$ cat src/rtl/roach_reset_sequencer.sv
// roach_reset_sequencer
// Power-up and recovery reset sequencer that sits after the ROACH clock
// infrastructure. It waits for a stable clock lock, pulses the IDELAYCTRL
// reset, waits for calibration and then releases the design-wide sys_rst.
// The sequence re-runs on loss of lock, loss of IDELAY calibration, or a
// software reset pulse.
//
// Optional build macro: RESET_SEQ_LOCK_LOSS_CNT_EN
//   defined   -> lock_loss_count counts 1->0 edges of the synchronized lock
//                and saturates at 255
//   undefined -> lock_loss_count is tied to zero and no counter is built
module roach_reset_sequencer #(
    parameter int SYNC_STAGES        = 2,
    parameter int LOCK_SETTLE_CYCLES = 1024,
    parameter int IDELAY_RST_CYCLES  = 16,
    parameter int RDY_TIMEOUT        = 4096,
    parameter int RELEASE_CYCLES     = 8
) (
    input  logic       sys_clk,
    input  logic       sys_rst_n,
    input  logic       sys_clk_lock,
    input  logic       idelay_rdy,
    input  logic       sw_rst,
    output logic       idelay_rst,
    output logic       sys_rst,
    output logic       seq_ready,
    output logic [2:0] seq_state,
    output logic [3:0] retry_count,
    output logic [7:0] lock_loss_count
);

    typedef enum logic [2:0] {
        WAIT_LOCK = 3'd0,
        SETTLE    = 3'd1,
        IDLY_RST  = 3'd2,
        WAIT_RDY  = 3'd3,
        RELEASE   = 3'd4,
        RUN       = 3'd5
    } state_e;

    // Terminal counts: a timed state of length N exits when the counter hits N-1.
    localparam logic [15:0] SETTLE_LAST  = 16'(LOCK_SETTLE_CYCLES - 1);
    localparam logic [15:0] IRST_LAST    = 16'(IDELAY_RST_CYCLES - 1);
    localparam logic [15:0] TIMEOUT_LAST = 16'(RDY_TIMEOUT - 1);
    localparam logic [15:0] RELEASE_LAST = 16'(RELEASE_CYCLES - 1);

    // Kept as a plain vector so that the illegal encodings 6 and 7 are representable.
    logic [2:0]             state;
    logic [2:0]             state_nxt;
    logic [15:0]            cnt;
    logic                   timeout;
    logic [SYNC_STAGES-1:0] lock_sync;
    logic [SYNC_STAGES-1:0] rdy_sync;
    logic                   lock_s;
    logic                   rdy_s;

    function automatic logic [3:0] sat_inc4(input logic [3:0] v);
        return (v == 4'hF) ? v : v + 4'd1;
    endfunction

    assign lock_s    = lock_sync[SYNC_STAGES-1];
    assign rdy_s     = rdy_sync[SYNC_STAGES-1];
    assign seq_state = state;

    // Bring the asynchronous lock and ready inputs into the sys_clk domain.
    always_ff @(posedge sys_clk or negedge sys_rst_n) begin
        if (!sys_rst_n) begin
            lock_sync <= '0;
            rdy_sync  <= '0;
        end else begin
            lock_sync <= {lock_sync[SYNC_STAGES-2:0], sys_clk_lock};
            rdy_sync  <= {rdy_sync[SYNC_STAGES-2:0], idelay_rdy};
        end
    end

    // Next-state decode; loss of lock overrides every other condition.
    always_comb begin
        state_nxt = state;
        timeout   = 1'b0;
        if (state != WAIT_LOCK && !lock_s) begin
            state_nxt = WAIT_LOCK;
        end else begin
            case (state)
                WAIT_LOCK: if (lock_s) state_nxt = SETTLE;
                SETTLE:    if (cnt == SETTLE_LAST) state_nxt = IDLY_RST;
                IDLY_RST:  if (cnt == IRST_LAST) state_nxt = WAIT_RDY;
                WAIT_RDY: begin
                    if (rdy_s) begin
                        state_nxt = RELEASE;
                    end else if (cnt == TIMEOUT_LAST) begin
                        state_nxt = IDLY_RST;
                        timeout   = 1'b1;
                    end
                end
                RELEASE:   if (cnt == RELEASE_LAST) state_nxt = RUN;
                RUN: begin
                    if (!rdy_s) begin
                        state_nxt = IDLY_RST;
                    end else if (sw_rst) begin
                        state_nxt = RELEASE;
                    end
                end
                default:   state_nxt = WAIT_LOCK;
            endcase
        end
    end

    // State, shared timer and Moore outputs registered from the next state.
    always_ff @(posedge sys_clk or negedge sys_rst_n) begin
        if (!sys_rst_n) begin
            state       <= WAIT_LOCK;
            cnt         <= '0;
            idelay_rst  <= 1'b1;
            sys_rst     <= 1'b1;
            seq_ready   <= 1'b0;
            retry_count <= '0;
        end else begin
            state      <= state_nxt;
            // Every transition lands in a different state, so a state change is an entry.
            cnt        <= (state_nxt != state) ? 16'd0 : cnt + 16'd1;
            idelay_rst <= (state_nxt == WAIT_LOCK) || (state_nxt == SETTLE) ||
                          (state_nxt == IDLY_RST);
            sys_rst    <= (state_nxt != RUN);
            seq_ready  <= (state_nxt == RUN);
            if (timeout) begin
                retry_count <= sat_inc4(retry_count);
            end
        end
    end

`ifdef RESET_SEQ_LOCK_LOSS_CNT_EN
    logic       lock_s_d;
    logic [7:0] lock_loss_q;

    function automatic logic [7:0] sat_inc8(input logic [7:0] v);
        return (v == 8'hFF) ? v : v + 8'd1;
    endfunction

    // Count falling edges of the synchronized lock; cleared only by sys_rst_n.
    always_ff @(posedge sys_clk or negedge sys_rst_n) begin
        if (!sys_rst_n) begin
            lock_s_d    <= 1'b0;
            lock_loss_q <= '0;
        end else begin
            lock_s_d <= lock_s;
            if (lock_s_d && !lock_s) begin
                lock_loss_q <= sat_inc8(lock_loss_q);
            end
        end
    end

    assign lock_loss_count = lock_loss_q;
`else
    assign lock_loss_count = 8'd0;
`endif

endmodule

$ cat config.mk
export PLATFORM = ihp-sg13g2
export DESIGN_NAME = roach_reset_sequencer
export DESIGN_NICKNAME = d
export VERILOG_FILES = /design/src/rtl/roach_reset_sequencer.sv
export SDC_FILE = /design/constraint.sdc
export NUM_CORES = 1
export LEC_CHECK = 0
export BUFFER_PORTS_ARGS = -buffer_cell sg13g2_buf_2
export CAP_MARGIN = 10
export CELL_PAD_IN_SITES_DETAIL_PLACEMENT = 1
export CELL_PAD_IN_SITES_GLOBAL_PLACEMENT = 1
export CORE_MARGIN = 20
export CORE_UTILIZATION = 35
export CTS_CLUSTER_SIZE = 4
export DETAILED_ROUTE_END_ITERATION = 8
export PLACE_DENSITY = 0.63
export SYNTH_ARGS = -nofsm -noshare
export SYNTH_HDL_FRONTEND = slang
export SYNTH_SLANG_ARGS = --single-unit
$ cat constraint.sdc
create_clock -name sys_clk -period 1.9 [get_ports sys_clk]
set_clock_uncertainty 0.05 [all_clocks]
set_input_delay 0.38 -clock sys_clk [delete_from_list [all_inputs] [get_ports sys_clk]]
set_output_delay 0.38 -clock sys_clk [all_outputs]
set_load 0.01 [all_outputs]
$ cat ihp-sg13g2_excerpts/config.mk
# Some lines of ihp-sg13g2/config.mk
# The design's config.mk overrides what is set with ?=.
export DONT_USE_CELLS += \
sg13g2_lgcp_1 \
sg13g2_sighold \
sg13g2_slgcp_1 \
sg13g2_dfrbp_2
export IO_PLACER_V ?= Metal2
export IO_PLACER_H ?= Metal3
export MIN_ROUTING_LAYER    ?= Metal2
export MAX_ROUTING_LAYER    ?= Metal5
$ cat ihp-sg13g2_excerpts/tech.lef
# Some lines of ihp-sg13g2/lef/sg13g2_tech.lef
LAYER Metal2
  TYPE ROUTING ;
  DIRECTION VERTICAL ;
  PITCH 0.48 ;
  WIDTH 0.20 ;
END Metal2
LAYER Metal3
  TYPE ROUTING ;
  DIRECTION HORIZONTAL ;
  PITCH 0.42 ;
  WIDTH 0.20 ;
END Metal3
LAYER Metal4
  TYPE ROUTING ;
  DIRECTION VERTICAL ;
  PITCH 0.48 ;
  WIDTH 0.20 ;
END Metal4
LAYER Metal5
  TYPE ROUTING ;
  DIRECTION HORIZONTAL ;
  PITCH 0.42 ;
  WIDTH 0.20 ;
END Metal5
# Some lines of ihp-sg13g2/lef/sg13g2_stdcell.lef
SITE CoreSite
  CLASS CORE ;
  SIZE 0.48 BY 3.78 ;
END CoreSite
$ cat ihp-sg13g2_excerpts/setRC.tcl
# Some lines of ihp-sg13g2/setRC.tcl
# Resistance in kohm and capacitance in pF, per um of wire. Final timing uses extracted values instead.
set_layer_rc -layer Metal2 -resistance 2.53519E-03 -capacitance 1.69121E-04
set_layer_rc -layer Metal3 -resistance 1.54329E-03 -capacitance 1.82832E-04
set_layer_rc -layer Metal4 -resistance 6.31424E-04 -capacitance 1.66454E-04
set_layer_rc -layer Metal5 -resistance 6.84051E-04 -capacitance 8.57431E-05
set_wire_rc -signal -resistance 2.07259E-03 -capacitance 1.73072E-04
set_wire_rc -clock -resistance 2.48603E-03 -capacitance 1.44812E-04
$ cat ihp-sg13g2_excerpts/cells.lib
/* Parts of the Liberty data used for synthesis and timing (excerpt, values as in the source). It
   holds, for a selection of cell families, the type with the most instances after synthesis of run
   1. Some cells of the worst setup path after layout of run 1 are included. Some of that path's
   arcs have their delay table, with only the index points near the path's slews and loads. Of an
   arc's conditions, only those that set its delay on the path are kept. The other tables are
   samples, cut to their first index points. Other cells, attributes and tables are omitted. */
/* ihp-sg13g2/lib/sg13g2_stdcell_typ_1p20V_25C.lib */
library (sg13g2_stdcell_typ_1p20V_25C) {
  delay_model : table_lookup;
  capacitive_load_unit (1,pf);
  leakage_power_unit : "1pW";
  time_unit : "1ns";
  voltage_unit : "1V";
  nom_temperature : 25;
  nom_voltage : 1.2;
  operating_conditions (sg13g2_stdcell_typ_1p20V_25C) {
    process : 1;
    temperature : 25;
    voltage : 1.2;
  }
  lu_table_template (TIMING_DELAY_7x7ds1) {
    variable_1 : input_net_transition;
    variable_2 : total_output_net_capacitance;
  }
  power_lut_template (passive_POWER_7x1ds1) {
    variable_1 : input_transition_time;
  }
  cell (sg13g2_a221oi_1) {
    area : 14.5152;
    pin (Y) {
      direction : "output";
      function : "!((A1*A2)+(B1*B2)+C1)";
      timing () {
        related_pin : "A1";
        timing_sense : negative_unate;
        timing_type : combinational;
        when : "(A2 * B1 * !B2 * !C1)";
        cell_rise (TIMING_DELAY_7x7ds1) {
          index_1 ("0.0186, 0.0966, 0.174");
          index_2 ("0.001, 0.0234");
          values ( \
            "0.10679, 0.30735", \
            "0.135137, 0.3378", \
            "0.154811, 0.360753" \
          );
        }
      }
    }
    pin (A1) {
      direction : "input";
      capacitance : 0.00296655;
    }
    pin (A2) {
      direction : "input";
      capacitance : 0.00300247;
    }
    pin (B1) {
      direction : "input";
      capacitance : 0.00292453;
    }
    pin (B2) {
      direction : "input";
      capacitance : 0.00302059;
    }
    pin (C1) {
      direction : "input";
      capacitance : 0.0028559;
    }
  }
  cell (sg13g2_and3_1) {
    area : 12.7008;
    pin (X) {
      direction : "output";
      function : "(A*B*C)";
      timing () {
        related_pin : "A";
        timing_sense : positive_unate;
        timing_type : combinational;
        cell_rise (TIMING_DELAY_7x7ds1) {
          index_1 ("0.0186, 0.0966, 0.174");
          index_2 ("0.0234, 0.039, 0.0648");
          values ( \
            "0.165508, 0.209471, 0.281288", \
            "0.197818, 0.242069, 0.313883", \
            "0.222502, 0.266775, 0.338806" \
          );
        }
      }
    }
    pin (A) {
      direction : "input";
      capacitance : 0.00253572;
    }
    pin (B) {
      direction : "input";
      capacitance : 0.00251441;
    }
    pin (C) {
      direction : "input";
      capacitance : 0.00252248;
    }
  }
  cell (sg13g2_buf_1) {
    area : 7.2576;
    pin (X) {
      direction : "output";
      function : "A";
      timing () {
        related_pin : "A";
        timing_sense : positive_unate;
        timing_type : combinational;
        cell_rise (TIMING_DELAY_7x7ds1) {
          index_1 ("0.174, 0.3294, 0.6408");
          index_2 ("0.0234, 0.039, 0.0648");
          values ( \
            "0.170779, 0.214343, 0.286279", \
            "0.202704, 0.246186, 0.317797", \
            "0.249008, 0.292117, 0.363637" \
          );
        }
      }
    }
    pin (A) {
      direction : "input";
      capacitance : 0.00226339;
    }
  }
  cell (sg13g2_dfrbpq_1) {
    area : 48.9888;
    cell_leakage_power : 510.516;
    pin (Q) {
      direction : "output";
      function : "IQ";
      timing () {
        related_pin : "CLK";
        timing_sense : non_unate;
        timing_type : rising_edge;
        cell_rise (TIMING_DELAY_7x7ds1) {
          index_1 ("0.0186, 0.0966");
          index_2 ("0.001, 0.0234, 0.039");
          values ( \
            "0.156312, 0.221556, 0.264872", \
            "0.193883, 0.259702, 0.303134" \
          );
        }
      }
    }
    pin (CLK) {
      direction : "input";
      capacitance : 0.00276968;
      internal_power () {
        rise_power (passive_POWER_7x1ds1) {
          index_1 ("0.0186, 0.0966, 0.174");
          values ( \
            "0.0110468, 0.0106605, 0.0106869" \
          );
        }
      }
    }
    pin (D) {
      direction : "input";
      capacitance : 0.00141962;
    }
    pin (RESET_B) {
      direction : "input";
      capacitance : 0.00508666;
    }
    ff (IQ,IQN) {
      clear : "RESET_B'";
      clocked_on : "CLK";
      next_state : "D";
    }
  }
  cell (sg13g2_nand2_1) {
    area : 7.2576;
    cell_leakage_power : 81.2456;
    pin (Y) {
      direction : "output";
      function : "!(A*B)";
    }
    pin (A) {
      direction : "input";
      capacitance : 0.00288593;
    }
    pin (B) {
      direction : "input";
      capacitance : 0.00297812;
    }
  }
  cell (sg13g2_nand3_1) {
    area : 9.072;
    pin (Y) {
      direction : "output";
      function : "!(A*B*C)";
      timing () {
        related_pin : "B";
        timing_sense : negative_unate;
        timing_type : combinational;
        cell_fall (TIMING_DELAY_7x7ds1) {
          index_1 ("0.0186, 0.0966, 0.174, 0.3294");
          index_2 ("0.001, 0.0234, 0.039");
          values ( \
            "0.0533148, 0.188643, 0.281644", \
            "0.0793009, 0.223065, 0.316535", \
            "0.0964369, 0.254611, 0.349713", \
            "0.119542, 0.308527, 0.411013" \
          );
        }
      }
    }
    pin (A) {
      direction : "input";
      capacitance : 0.00287977;
    }
    pin (B) {
      direction : "input";
      capacitance : 0.00300949;
    }
    pin (C) {
      direction : "input";
      capacitance : 0.00297917;
    }
  }
  cell (sg13g2_nor2_1) {
    area : 7.2576;
    cell_leakage_power : 82.9235;
    pin (Y) {
      direction : "output";
      function : "!(A+B)";
      timing () {
        related_pin : "A";
        timing_sense : negative_unate;
        timing_type : combinational;
        cell_fall (TIMING_DELAY_7x7ds1) {
          index_1 ("0.0186, 0.0966, 0.174, 0.3294");
          index_2 ("0.001, 0.0234");
          values ( \
            "0.025147, 0.0766595", \
            "0.0514367, 0.123247", \
            "0.0665129, 0.158645", \
            "0.0866908, 0.21205" \
          );
        }
      }
    }
    pin (A) {
      direction : "input";
      capacitance : 0.00304068;
    }
    pin (B) {
      direction : "input";
      capacitance : 0.00291906;
    }
  }
  cell (sg13g2_o21ai_1) {
    area : 9.072;
    pin (Y) {
      direction : "output";
      function : "!((A1+A2)*B1)";
      timing () {
        related_pin : "A1";
        timing_sense : negative_unate;
        timing_type : combinational;
        cell_rise (TIMING_DELAY_7x7ds1) {
          index_1 ("0.174, 0.3294");
          index_2 ("0.001, 0.0234, 0.039");
          values ( \
            "0.113884, 0.283765, 0.391799", \
            "0.14018, 0.334521, 0.447091" \
          );
        }
      }
    }
    pin (A1) {
      direction : "input";
      capacitance : 0.00337155;
    }
    pin (A2) {
      direction : "input";
      capacitance : 0.0033406;
    }
    pin (B1) {
      direction : "input";
      capacitance : 0.00320963;
    }
  }
  cell (sg13g2_xnor2_1) {
    area : 14.5152;
    cell_leakage_power : 194.767;
    pin (Y) {
      direction : "output";
      function : "!(A^B)";
    }
    pin (A) {
      direction : "input";
      capacitance : 0.00562179;
    }
    pin (B) {
      direction : "input";
      capacitance : 0.00508831;
    }
  }
}
### Yosys cells after proc, flatten, opt, wreduce, memory -nomap -nowiden

Index checks and enable logic that the tools add are counted.

* logic and storage cells: 49
* register bits: 30
* output and inout port bits: 18
* bits of input ports: 5

* bitwise gates (word level): 1
* multiplexer cells: 15
* reductions and logical operators: 8
* add/sub/neg operators: 2
* equality and inequality tests: 15

Operators by type and width (number)
* 3-bit 2-to-1 mux: 9
* 3-bit case mux with 6 select lines: 1
* 16-bit by 1-bit adder with 16-bit output (second input constant): 1
* 16-bit by 10-bit == test with 1-bit output (second input constant): 1
* 16-bit by 12-bit == test with 1-bit output (second input constant): 1
* 16-bit by 3-bit == test with 1-bit output (second input constant): 1
* 16-bit by 4-bit == test with 1-bit output (second input constant): 1
* 16-bit 2-to-1 mux: 1
* 3-bit by 2-bit == test with 1-bit output (second input constant): 3
* 3-bit == test (second input constant): 3
* 3-bit by 1-bit == test with 1-bit output (second input constant): 2
* 3-bit logical NOT: 2
* 4-bit by 1-bit adder with 4-bit output (second input constant): 1
* 4-bit == test (second input constant): 1
* 1-bit 2-to-1 mux: 4
* 3-bit != test: 1
* 3-bit != test (second input constant): 1
* 3-bit nonzero test: 1
* 1-bit logical OR: 2
* 2-bit AND reduction: 1
* 1-bit logical AND: 1
* 1-bit logical NOT: 1
* 1-bit inverter: 1

### Logic depth before layout (Yosys ltp)

Gate-level depths: netlist of run 1.

* word-level depth: 8
* depth in mapped cells: 9
* mapped depth without buffers: 6

### Worst setup path after synthesis of run 1

No wires, ideal clock.

* path type: register -> register
* from: reg cnt[12]
* to: reg cnt[12]
* required time: 1.731 ns
* path buffers: 2
* data arrival time: 1.168 ns
* setup slack: 0.563 ns
* period minus slack after synthesis: 1.337 ns
* library setup time: 0.119 ns
* stages on the path, launching flop included: 9
* cell sequence: dfrbpq_1 -> nor4_2 -> nand4_1 -> o21ai_1 -> nand3_1 -> a221oi_1 -> buf_2 -> buf_8 -> nor2_1

* word-level cells in the longest chain between the ends: 7
* elaborated cells on any way between the ends: 14
* those cells by class: add/sub: 1; eq/ne: 5; mux: 8

RTL lines
* from (decl): RTL line 50 `logic [15:0] cnt;`
* from (signal assigned): RTL line 120 `cnt <= (state_nxt != state) ? 16'd0 : cnt + 16'd1;`
* 16-bit by 12-bit == test with 1-bit output: RTL line 90 `end else if (cnt == TIMEOUT_LAST) begin`
* 3-bit 2-to-1 mux: RTL line 90
* 3-bit 2-to-1 mux: RTL line 88 `if (rdy_s) begin`
* 3-bit case mux with 6 select lines: RTL line 83 `case (state)`
* 3-bit 2-to-1 mux: RTL line 80 `if (state != WAIT_LOCK && !lock_s) begin`
* 3-bit != test: RTL line 120
* 16-bit 2-to-1 mux (*): RTL line 120

Every way passes the cells marked *; elsewhere a longest branch is shown, timed or not.
A chain may end at the register's enable or synchronous reset.

### Worst setup path after layout of run 1

* from: reg cnt[0]
* to: reg cnt[13]

Same word-level chain as after synthesis.

### The excerpt's cells in the synthesized netlist of run 1

Instances and area
* dfrbpq_1: number 30, area 1469.7 um2
* nor2_1: number 29, area 210.5 um2
* xnor2_1: number 12, area 174.2 um2
* nand2_1: number 11, area 79.8 um2
* buf_1: number 9, area 65.3 um2
* nand3_1: number 6, area 54.4 um2
* a221oi_1: number 3, area 43.5 um2
* and3_1: number 2, area 25.4 um2
* o21ai_1: number 2, area 18.1 um2
* other types (18): number 53, area 553.4 um2
* all cells: number 157, area 2694.3 um2

### Worst setup path after layout of run 1, arc by arc

With extracted wires. A load is pins plus wire; the timer also models wire resistance, so a delay can differ from the table's value at that load.

* path type: register -> register
* launch clock arrival: 0.2215 ns

Arcs
* dfrbpq_1: timing arc CLK to Q, edge in and out rise to rise, wire delay to the input 0.0000 ns, slew at the input 0.0363 ns, fanout 4, load capacitance 0.0184 pF, cell delay 0.2156 ns, output arrival 0.4371 ns
* and3_1: timing arc A to X, edge in and out rise to rise, wire delay to the input 0.0001 ns, slew at the input 0.0824 ns, fanout 5, load capacitance 0.0268 pF, cell delay 0.2012 ns, output arrival 0.6383 ns
* nand3_1: timing arc B to Y, edge in and out rise to fall, wire delay to the input 0.0006 ns, slew at the input 0.1200 ns, fanout 5, load capacitance 0.0220 pF, cell delay 0.2234 ns, output arrival 0.8624 ns
* o21ai_1: timing arc A1 to Y, edge in and out fall to rise, wire delay to the input 0.0004 ns, slew at the input 0.2051 ns, fanout 1, load capacitance 0.0048 pF, cell delay 0.1487 ns, output arrival 1.0115 ns
* nand3_1: timing arc C to Y, edge in and out rise to fall, wire delay to the input 0.0000 ns, slew at the input 0.1016 ns, fanout 2, load capacitance 0.0086 pF, cell delay 0.1322 ns, output arrival 1.1438 ns
* a221oi_1: timing arc A1 to Y, edge in and out fall to rise, wire delay to the input 0.0000 ns, slew at the input 0.0957 ns, fanout 4, load capacitance 0.0173 pF, cell delay 0.2822 ns, output arrival 1.4260 ns
* buf_1: timing arc A to X, edge in and out rise to rise, wire delay to the input 0.0002 ns, slew at the input 0.2726 ns, fanout 8, load capacitance 0.0319 pF, cell delay 0.2143 ns, output arrival 1.6405 ns
* nor2_1: timing arc A to Y, edge in and out rise to fall, wire delay to the input 0.0004 ns, slew at the input 0.1367 ns, fanout 1, load capacitance 0.0039 pF, cell delay 0.0699 ns, output arrival 1.7108 ns

* data arrival time: 1.7109 ns
* required time: 1.9538 ns
* setup slack: 0.2429 ns

==> results of run 1 <==
area by class of cell:
| class | instances | area share, % |
|---|---|---|
| clock buffer | 9 | 4.38 |
| clock inverter | 2 | 0.365 |
| inverter | 8 | 1.46 |
| multi-input combinational | 105 | 35.5 |
| sequential | 30 | 49.3 |
| tie | 8 | 1.95 |
| timing repair buffer | 25 | 7.00 |
path summary, 6_finish.rpt:
| path | end | cells after the start |
|---|---|---|
| max | cnt[13] | 7 |
| max reg2reg | cnt[13] | 7 |
| min reg2reg | lock_sync[1] | 0 |
| min | lock_sync[1] | 0 |
| max in group asynchronous | cnt[2] | 3 |
| min in group asynchronous | cnt[6] | 1 |
power groups by stage:
stage                     logic, mW  registers [mW]  clock network [mW]
after detailed placement     0.0553           0.892                   0
final                        0.0550           0.883               0.321
after CTS                    0.0557           0.883               0.332
after global routing         0.0623           0.885               0.356
after global placement       0.0533           0.891                   0
after floorplan              0.0400           0.890                   0
logic make-up after synthesis:
logic type	synth area share, %
flops	54.5
buf+inv	5.93
compound gates	4.17
other cells	0.269
simple gates	25.4
xor+xnor	9.70
routing by layer:
layer / global-route usage (%) / up-vias / wire length, um
Metal4: 0.117 / 0 / 44
Metal3: 6.62 / 6 / 1980
Metal5: 0 / - / 0
Metal2: 10.7 / 480 / 2490
Metal1: - / 589 / -
state kept, by name, summed over array words and instances (netlist names):
| signal | count |
|---|---|
| seq_state | 3 |
| rdy_sync | 2 |
| retry_count | 4 |
| seq_ready | 1 |
| idelay_rst | 1 |
| lock_sync | 2 |
| sys_rst | 1 |
| cnt | 16 |
cell usage in the layout, fill, tap and decap left out, drive strengths merged:
| cell | Yosys | layout |
|---|---|---|
| a21o | 1 | 1 |
| a21oi | 3 | 3 |
| a221oi | 3 | 3 |
| a22oi | 1 | 1 |
| and2 | 4 | 4 |
| and3 | 2 | 2 |
| and4 | 2 | 2 |
| buf | 13 | 34 |
| dfrbpq | 30 | 30 |
| inv | 8 | 10 |
| nand2 | 11 | 11 |
| nand2b | 3 | 3 |
| nand3 | 6 | 6 |
| nand3b | 1 | 1 |
| nand4 | 7 | 7 |
| nor2 | 29 | 29 |
| nor2b | 3 | 3 |
| nor3 | 4 | 4 |
| nor4 | 3 | 3 |
| o21ai | 2 | 2 |
| or3 | 2 | 2 |
| tielo | 1 | 8 |
| xnor2 | 12 | 12 |
| xor2 | 6 | 6 |
==> summary.md, run 1 <==
| Metric | Value |
|---|---|
| Slew Limit Fails | `0` |
| Avg Inst Size Synth | `17.2 sq um` |
| Later-pin clock latency in the skew report | `220 ps` |
| Most frequent cell after synthesis | `dfrbpq_1` |
| Routed vias/inst | `5.75` |
| Status | `completed` |
| Tightest Pin Transition | `273 ps` |
| Distinct cells, synth | `27` |
| CP Class | `reg2reg` |
| GRT overflow | `0` |
| Post-synth top cells | `dfrbpq_1, nor2_1, xnor2_1, nand2_1, buf_1` |
| Routed wire length | `4.52 mm` |
| Mapped cell area | `2690 sq um` |
| Place WS | `218 ps` |
| Area of the core | `7260 sq um` |
| Vias in the first global route | `1,191` |
| HP Class | `reg2reg` |
| Top Ports | `23` |
| Power per cell area | `423 nW/um^2` |
| Design Area, Final | `2980 sq um` |
| First-pass GRT wire length | `7.26 mm` |
| PortBufs | `14` |
| Worst Hold Launch | `lock_sync[0]` |
| Chip height | `128 um` |
| Maximum VDD drop | `2850 uV` |
| Crit path cell chain | `and3_1 > nand3_1 > o21ai_1 > nand3_1 > a221oi_1 > buf_1 > nor2_1` |
| Fin crit period | `1660 ps` |
| Estimated wirelength of the detail-placed design | `3.53 mm` |
| Critical path launch point type | `register` |
| DRC errors left | `0` |
| Worst Setup Slack, final | `243 ps` |
| Starting Density | `37.1%` |
| Final design utilization | `41.0%` |
| Fill cells | `514` |
| Number of synthesized register bits | `30` |
| Post-Syn Instances | `157` |
| TAP cells | `0` |
| Max incr delay on CP | `280 ps` |
| Synth area leaders | `dfrbpq_1, nor2_1, xnor2_1, xor2_1, nand2_1` |
| P_int | `1.07 mW` |
| Placed instance area | `2840 sq um` |
| Period utilisation layout | `87.2%` |
| Critical path launch point | `cnt[0]` |
| H-tree depth | `3` |
| CTS Buffer Depth | `2` |
| Reg2reg start | `cnt[0]` |
| Placer's final routability congestion estimate | `0.509` |
| WL per Instance | `24.1 um` |
| Die Wd | `128 um` |
| # clock sinks | `30` |
| DR vias | `1,075` |
| CTS tree | `built` |
| WP data arrival | `1710 ps` |
| Maximum number of pins on one net before global-route repair | `9` |
| Cts hold-fix bufs | `0` |
| Post-layout nets | `192` |
| Cell taking the most area after synthesis | `dfrbpq_1` |
| RSZ-0062 raised after global routing | `no` |
| DRT iter0 DRCs | `39` |
| Non-Filler Instances | `187` |
| Design Power | `1.26 mW` |
| Worst endpoint required time | `1950 ps` |
| CP top delay family | `simple AND/OR/NAND/NOR gates` |
| Share of layout cells above drive strength 1 | `13.4%` |
| CP max FO | `8` |
| Max-fanout violation count | `0` |
| Dpl cells | `176` |
| Final setup viols | `0` |
| Top_reg_cell synth | `dfrbpq_1` |
| Area occupied by registers | `1470 sq um` |
| Fin Hold WS | `145 ps` |
| Initial antenna violation count | `0` |
| Clock-pin transition on the worst setup and hold timing paths | `40 ps` |
| Area of the multi-input gates | `1060 sq um` |
| Sequential power share | `70.1%` |
| Crit path capture type | `register` |
| Post-CTS setup buffers | `0` |
| Final Hold Vio Count | `0` |
| Critical path buffers and inverters | `1` |
| CP max-delay cell | `a221oi_1` |
| Leak | `263 nW` |
| Slew headroom | `89.1%` |
| Site row count | `22` |
| CTS Buf Count | `9` |
| Flop-to-flop setup slack | `240 ps` |
| Resize count post-CTS | `0` |
| Top cell type's share of synthesized area | `54.5%` |
| Clock Root Buffer | `buf_4` |
| Ys Warns | `1` |
| Global Route Usage Sum | `4.23%` |
| Sequential area share after synthesis | `54.5%` |
| Synth-to-layout area growth | `10.6%` |
| Total die area | `16,300 sq um` |
| Combinational fraction of design power | `4.4%` |
| Clock network power share | `25.5%` |
| Cell mode on critical path | `nand3_1` |
| Antenna cells | `0` |
| Fmax | `603 MHz` |
| Setup TNS Final | `0 ps` |
| Post-route ant nets | `0` |
| Net switching power | `0.190 mW` |
| Sw Share | `15.1%` |
| MaxCap Viol Count | `0` |
| DRT Pass-1 Iters | `4` |
Power figures use the tool's default switching activity.
==> run 2: changes to the inputs <==
--- a/config.mk
+++ b/config.mk
@@ -11,9 +11,8 @@
 export CELL_PAD_IN_SITES_GLOBAL_PLACEMENT = 1
 export CORE_MARGIN = 20
 export CORE_UTILIZATION = 35
-export CTS_CLUSTER_SIZE = 4
 export DETAILED_ROUTE_END_ITERATION = 8
-export PLACE_DENSITY = 0.63
+export PLACE_DENSITY_LB_ADDON = 0.1
 export SYNTH_ARGS = -nofsm -noshare
 export SYNTH_HDL_FRONTEND = slang
 export SYNTH_SLANG_ARGS = --single-unit
==> run 2 against run 1 <==
  * Largest cell class unchanged
  * Wire length grew 2.2%
  * Register-to-register slack better by 90 ps
  * First-iteration DRC count fell by 28%
  * Largest power group unchanged
==> summary.md, run 2 (synthesized netlist as in run 1, its figures left out) <==
| Metric | Value |
|---|---|
| Crit path capture type | `register` |
| GRT busiest layer | `Metal2` |
| Area of the core | `7260 sq um` |
| Post-layout nets | `195` |
| Clock-pin transition on the worst setup and hold timing paths | `30 ps` |
| PortBufs | `14` |
| Max reg flops | `16` |
| WL per Instance | `24.3 um` |
| Vias in the first global route | `1,283` |
| Post-route ant nets | `0` |
| Placer's final routability congestion estimate | `0.514` |
| DRT Pass-1 Iters | `4` |
| DR vias | `1,117` |
| Initial antenna violation count | `0` |
| Final setup viols | `0` |
| Later-pin clock latency in the skew report | `220 ps` |
| HP Class | `reg2reg` |
| Maximum VDD drop | `1860 uV` |
| Estimated wirelength of the detail-placed design | `3.59 mm` |
| RSZ-0062 raised after global routing | `no` |
| Metal4 Usage GRT | `0.352%` |
| Final Hold Vio Count | `0` |
| Slew headroom | `90.7%` |
| DRT iter0 DRCs | `28` |
| Top Ports | `23` |
| CTS Buf Count | `9` |
| Worst endpoint required time | `1960 ps` |
| DRC errors left | `0` |
| TAP cells | `0` |
| Site row count | `22` |
| Metal2 Resource Use GR | `10.4%` |
| Status | `completed` |
| Fin crit period | `1560 ps` |
| Synth-to-layout area growth | `12.1%` |
| CTS tree | `built` |
| First-pass GRT wire length | `7.74 mm` |
| CP max-delay cell | `dfrbpq_1` |
| Routed vias/inst | `5.88` |
| Largest Register | `cnt` |
| Total die area | `16,300 sq um` |
| Chip height | `128 um` |
| Fmax | `640 MHz` |
| Period utilisation layout | `82.3%` |
| Routed wire length | `4.61 mm` |
| Crit path cell chain | `nor4_2 > nand4_1 > o21ai_1 > nand3_1 > a221oi_1 > buf_2 > buf_1 > nor2_1` |
| Tightest Pin Transition | `233 ps` |
| CTS Buffer Depth | `2` |
| Starting Density | `37.1%` |
| Fin Hold WS | `145 ps` |
| WP data arrival | `1620 ps` |
| Max incr delay on CP | `220 ps` |
| Critical path buffers and inverters | `2` |
| Share of layout cells above drive strength 1 | `14.2%` |
| Metal3 usage | `7.35%` |
| Critical path launch point type | `register` |
| Commonest non-fill, non-tap cells in the layout | `dfrbpq_1, nor2_1, buf_2, xnor2_1` |
| GRT overflow | `0` |
| CP Class | `reg2reg` |
| Slew Limit Fails | `0` |
| Leak | `260 nW` |
| H-tree depth | `3` |
| Antenna cells | `0` |
| Clock Root Buffer | `buf_4` |
| Maximum number of pins on one net before global-route repair | `9` |
| Most common cell after layout, fill and taps aside | `dfrbpq_1` |
| # clock sinks | `30` |
| Global Route Usage Sum | `4.42%` |
| Setup TNS Final | `0 ps` |
| Power per cell area | `420 nW/um^2` |
| Die Wd | `128 um` |
| Non-Filler Instances | `190` |
| CP max FO | `6` |
| MaxCap Viol Count | `0` |
| CP top delay family | `simple AND/OR/NAND/NOR gates` |
| Max-fanout violation count | `0` |
| Dpl cells | `177` |
-- run 2: cell count changes in the layout (fill, tap and decap cells not counted) --
cell | before | now
buf_1 | 10 | 11
buf_8 | 0 | 1
buf_2 | 15 | 16
-- run 2: cell type report --
cell class / instances / area, sq um
Multi-Input combinational cell: 105 / 1060
Clock buffer: 9 / 131
Inverter: 8 / 43.5
Clock inverter: 2 / 10.9
Sequential cell: 30 / 1470
Tie cell: 8 / 58.1
Timing Repair Buffer: 28 / 249
Fill cell: 507 / 4250
-- run 2: through the flow --
step | total power, mW | setup WS (ps) | cell area, sq um | util, %
final | 1.27 | 337 | 3020 | 41.6
after global routing | 1.31 | 204 | 3020 | 41.6
after CTS | 1.28 | 70.7 | 3000 | 41.3
after detailed placement | 0.952 | 96.1 | 2860 | 39.4
after global placement | 0.949 | 148 | 2860 | 39.4
after floorplan | 0.930 | 563 | 2750 | -
-- run 2: worst paths after layout --
path,endpoint,startpoint,slack (ps),cells past startpoint
max in group asynchronous,cnt[9],sys_rst_n,1020,3
hold reg to reg,lock_sync[1],lock_sync[0],140,0
setup reg to reg,cnt[8],cnt[12],340,8
hold / removal,lock_sync[1],lock_sync[0],140,0
min in group asynchronous,retry_count[0],sys_rst_n,340,1
setup / recovery,cnt[8],cnt[12],340,8
-- run 2: repair_timing --
item,CTS,global route
setup endpoints to repair,0,13
hold buffers,0,0
setup buffers,0,2
resized for setup,0,0
-- run 2: metal layers --
metal	wire (um)	part of all wire, %
Metal2	2280	49
Metal5	11	0.24
Metal4	154	3.3
Metal3	2170	47
-- run 2: where the power goes --
part           total [mW]  switching (mW)  internal, mW
clock network       0.322           0.146         0.176
registers           0.883          0.0103         0.873
logic              0.0617          0.0357        0.0260
==> run 3: changes to the inputs <==
==> constraint.sdc (replaced) <==
create_clock -name sys_clk -period 1.6 [get_ports sys_clk]
set_clock_uncertainty 0.05 [all_clocks]
set_input_delay 0.32 -clock sys_clk [delete_from_list [all_inputs] [get_ports sys_clk]]
set_output_delay 0.32 -clock sys_clk [all_outputs]
set_load 0.01 [all_outputs]
==> run 3 against run 2 <==
  * Global-route usage up 0.089 points
  * Via count up 3.3%
  * Flip-flop and latch count unchanged
  * Setup slack worse by 220 ps
  * Combinational power up 16%
  * Wire length up 5.6%
  * Sequential share of layout area down 0.58 points
  * Core utilization up 0.50 points
  * Count of clock-buffer cells in the layout unchanged
  * Design area up 1.2%
==> summary.md, run 3 (synthesized netlist as in run 1, its figures left out) <==
| Metric | Value |
|---|---|
| Metal2 Resource Use GR | `11.2%` |
| CP Class | `reg2reg` |
| Maximum number of pins on one net before global-route repair | `9` |
| Clock network power share | `26.0%` |
| Period utilisation layout | `92.5%` |
| Routed wire length | `4.87 mm` |
| Most common cell after layout, fill and taps aside | `dfrbpq_1` |
| Reg2reg start | `cnt[12]` |
| WL per Instance | `25.0 um` |
| Max incr delay on CP | `240 ps` |
| Cell mode on critical path | `buf_2` |
| Combinational fraction of design power | `4.7%` |
| Metal4 Usage GRT | `0%` |
| Final setup viols | `0` |
| GRT busiest layer | `Metal2` |
| Cts hold-fix bufs | `0` |
| CP top delay family | `simple AND/OR/NAND/NOR gates` |
| First-pass GRT wire length | `7.79 mm` |
| Chip height | `128 um` |
| CP max FO | `7` |
| CTS Buf Count | `9` |
| Status | `completed` |
| DRC errors left | `0` |
| Fin Hold WS | `135 ps` |
| Sw Share | `15.8%` |
| WP data arrival | `1530 ps` |
| HP Class | `in2reg` |
| Clock Root Buffer | `buf_4` |
| Starting Density | `37.1%` |
| Max-fanout violation count | `0` |
| Critical path launch point type | `register` |
| DRT iter0 DRCs | `56` |
| CP max-delay cell | `a221oi_1` |
| Top Ports | `23` |
| Later-pin clock latency in the skew report | `220 ps` |
| Commonest non-fill, non-tap cells in the layout | `dfrbpq_1, nor2_1, buf_2, buf_1, xnor2_1` |
| TAP cells | `0` |
| Global Route Usage Sum | `4.50%` |
| RSZ-0062 raised after global routing | `no` |
| PortBufs | `14` |
| Critical path launch point | `cnt[12]` |
| Synth-to-layout area growth | `13.4%` |
| Routed vias/inst | `5.92` |
| DR vias | `1,154` |
| DRT Pass-1 Iters | `4` |
| Power per cell area | `494 nW/um^2` |
| Fmax | `676 MHz` |
| Final Hold Vio Count | `0` |
| Sequential power share | `69.3%` |
| Crit path capture type | `register` |
| Maximum VDD drop | `5150 uV` |
| Net switching power | `0.238 mW` |
| Antenna cells | `0` |
| Leak | `256 nW` |
| Slew headroom | `90.5%` |
| Metal3 usage | `7.26%` |
| Worst endpoint required time | `1650 ps` |
| # clock sinks | `30` |
| Fin crit period | `1480 ps` |
| Total die area | `16,300 sq um` |
| Area of the core | `7260 sq um` |
| Max reg flops | `16` |
| H-tree depth | `3` |
| Crit path cell chain | `nor4_2 > nand4_1 > buf_2 > o21ai_1 > nand3_1 > a221oi_1 > buf_2 > nor2_1` |
| Slew Limit Fails | `0` |
| Final design utilization | `42.1%` |
| Estimated wirelength of the detail-placed design | `3.66 mm` |
| Setup TNS Final | `0 ps` |
| Worst Hold Launch | `idelay_rdy` |
| CTS tree | `built` |
| Placer's final routability congestion estimate | `0.513` |
| Vias in the first global route | `1,285` |
| Die Wd | `128 um` |
| GRT overflow | `0` |
| Post-route ant nets | `0` |
| P_int | `1.27 mW` |
| MaxCap Viol Count | `0` |
| Clock-pin transition on the worst setup and hold timing paths | `40 ps` |
| Site row count | `22` |
| Largest Register | `cnt` |
| Initial antenna violation count | `0` |
| Critical path buffers and inverters | `2` |
| Tightest Pin Transition | `238 ps` |
| CTS Buffer Depth | `2` |
| Post-layout nets | `200` |
| Share of layout cells above drive strength 1 | `15.9%` |
-- run 3: cell count changes in the layout (fill, tap and decap cells not counted) --
cell and change:
buf_8 -1, buf_2 +3, buf_4 +1, nor2_2 +1
buf_1 +2, nor2_1 -1
-- run 3: what timing repair did --
item | CTS | global route
setup endpoints to repair | 7 | 18
setup buffers | 0 | 5
pin swaps | 0 | 4
gates resized for setup | 1 | 4
-- run 3: cell type report --
class / count / area (sq um)
inverters: 8 / 43.5
fillers: 516 / 4210
repair buffers: 33 / 281
clock inverters: 2 / 10.9
multi-input cells: 105 / 1060
tie cells: 8 / 58.1
clock buffers: 9 / 131
flip-flops and latches: 30 / 1470
-- run 3: power by group through the flow --
stage                     Combinational [mW]  Clock, mW  Sequential, mW
after detailed placement              0.0680          0            1.06
final                                 0.0713      0.392            1.05
after floorplan                       0.0475          0            1.06
after CTS                             0.0691      0.406            1.05
after global routing                  0.0808      0.437            1.05
after global placement                0.0656          0            1.06
-- run 3: stage by stage --
stage               setup WS, ps  power [mW]  area [sq um]  instances
floorplan                    263        1.10          2750        164
global placement            30.0        1.12          2860        179
detailed placement         -3.65        1.13          2860        179
CTS                         11.2        1.52          3000        190
global route                4.43        1.56          3060        195
finish                       121        1.51          3060        195
-- run 3: worst register-to-register path, stage delays in order (launching register included) --
cell and delay, ps:
dfrbpq_1 230, nor4_2 180, nand4_1 120, buf_2 120, o21ai_1 90, nand3_1 100
a221oi_1 240, buf_2 180, nor2_1 70
-- run 3: path summary, 6_finish.rpt --
path,endpoint,slack [ps],depth (start not counted)
min in group asynchronous,retry_count[1],280,1
setup / recovery,cnt[14],120,8
hold / removal,rdy_sync[0],140,1
setup reg to reg,cnt[14],120,8
max in group asynchronous,cnt[10],920,2
hold reg to reg,rdy_sync[1],150,0
-- run 3: metal layers --
metal   share of wire (%)  wire length, um
Metal2                 53             2590
Metal3                 46             2220
Metal4                1.2               58
Metal5                  0                0
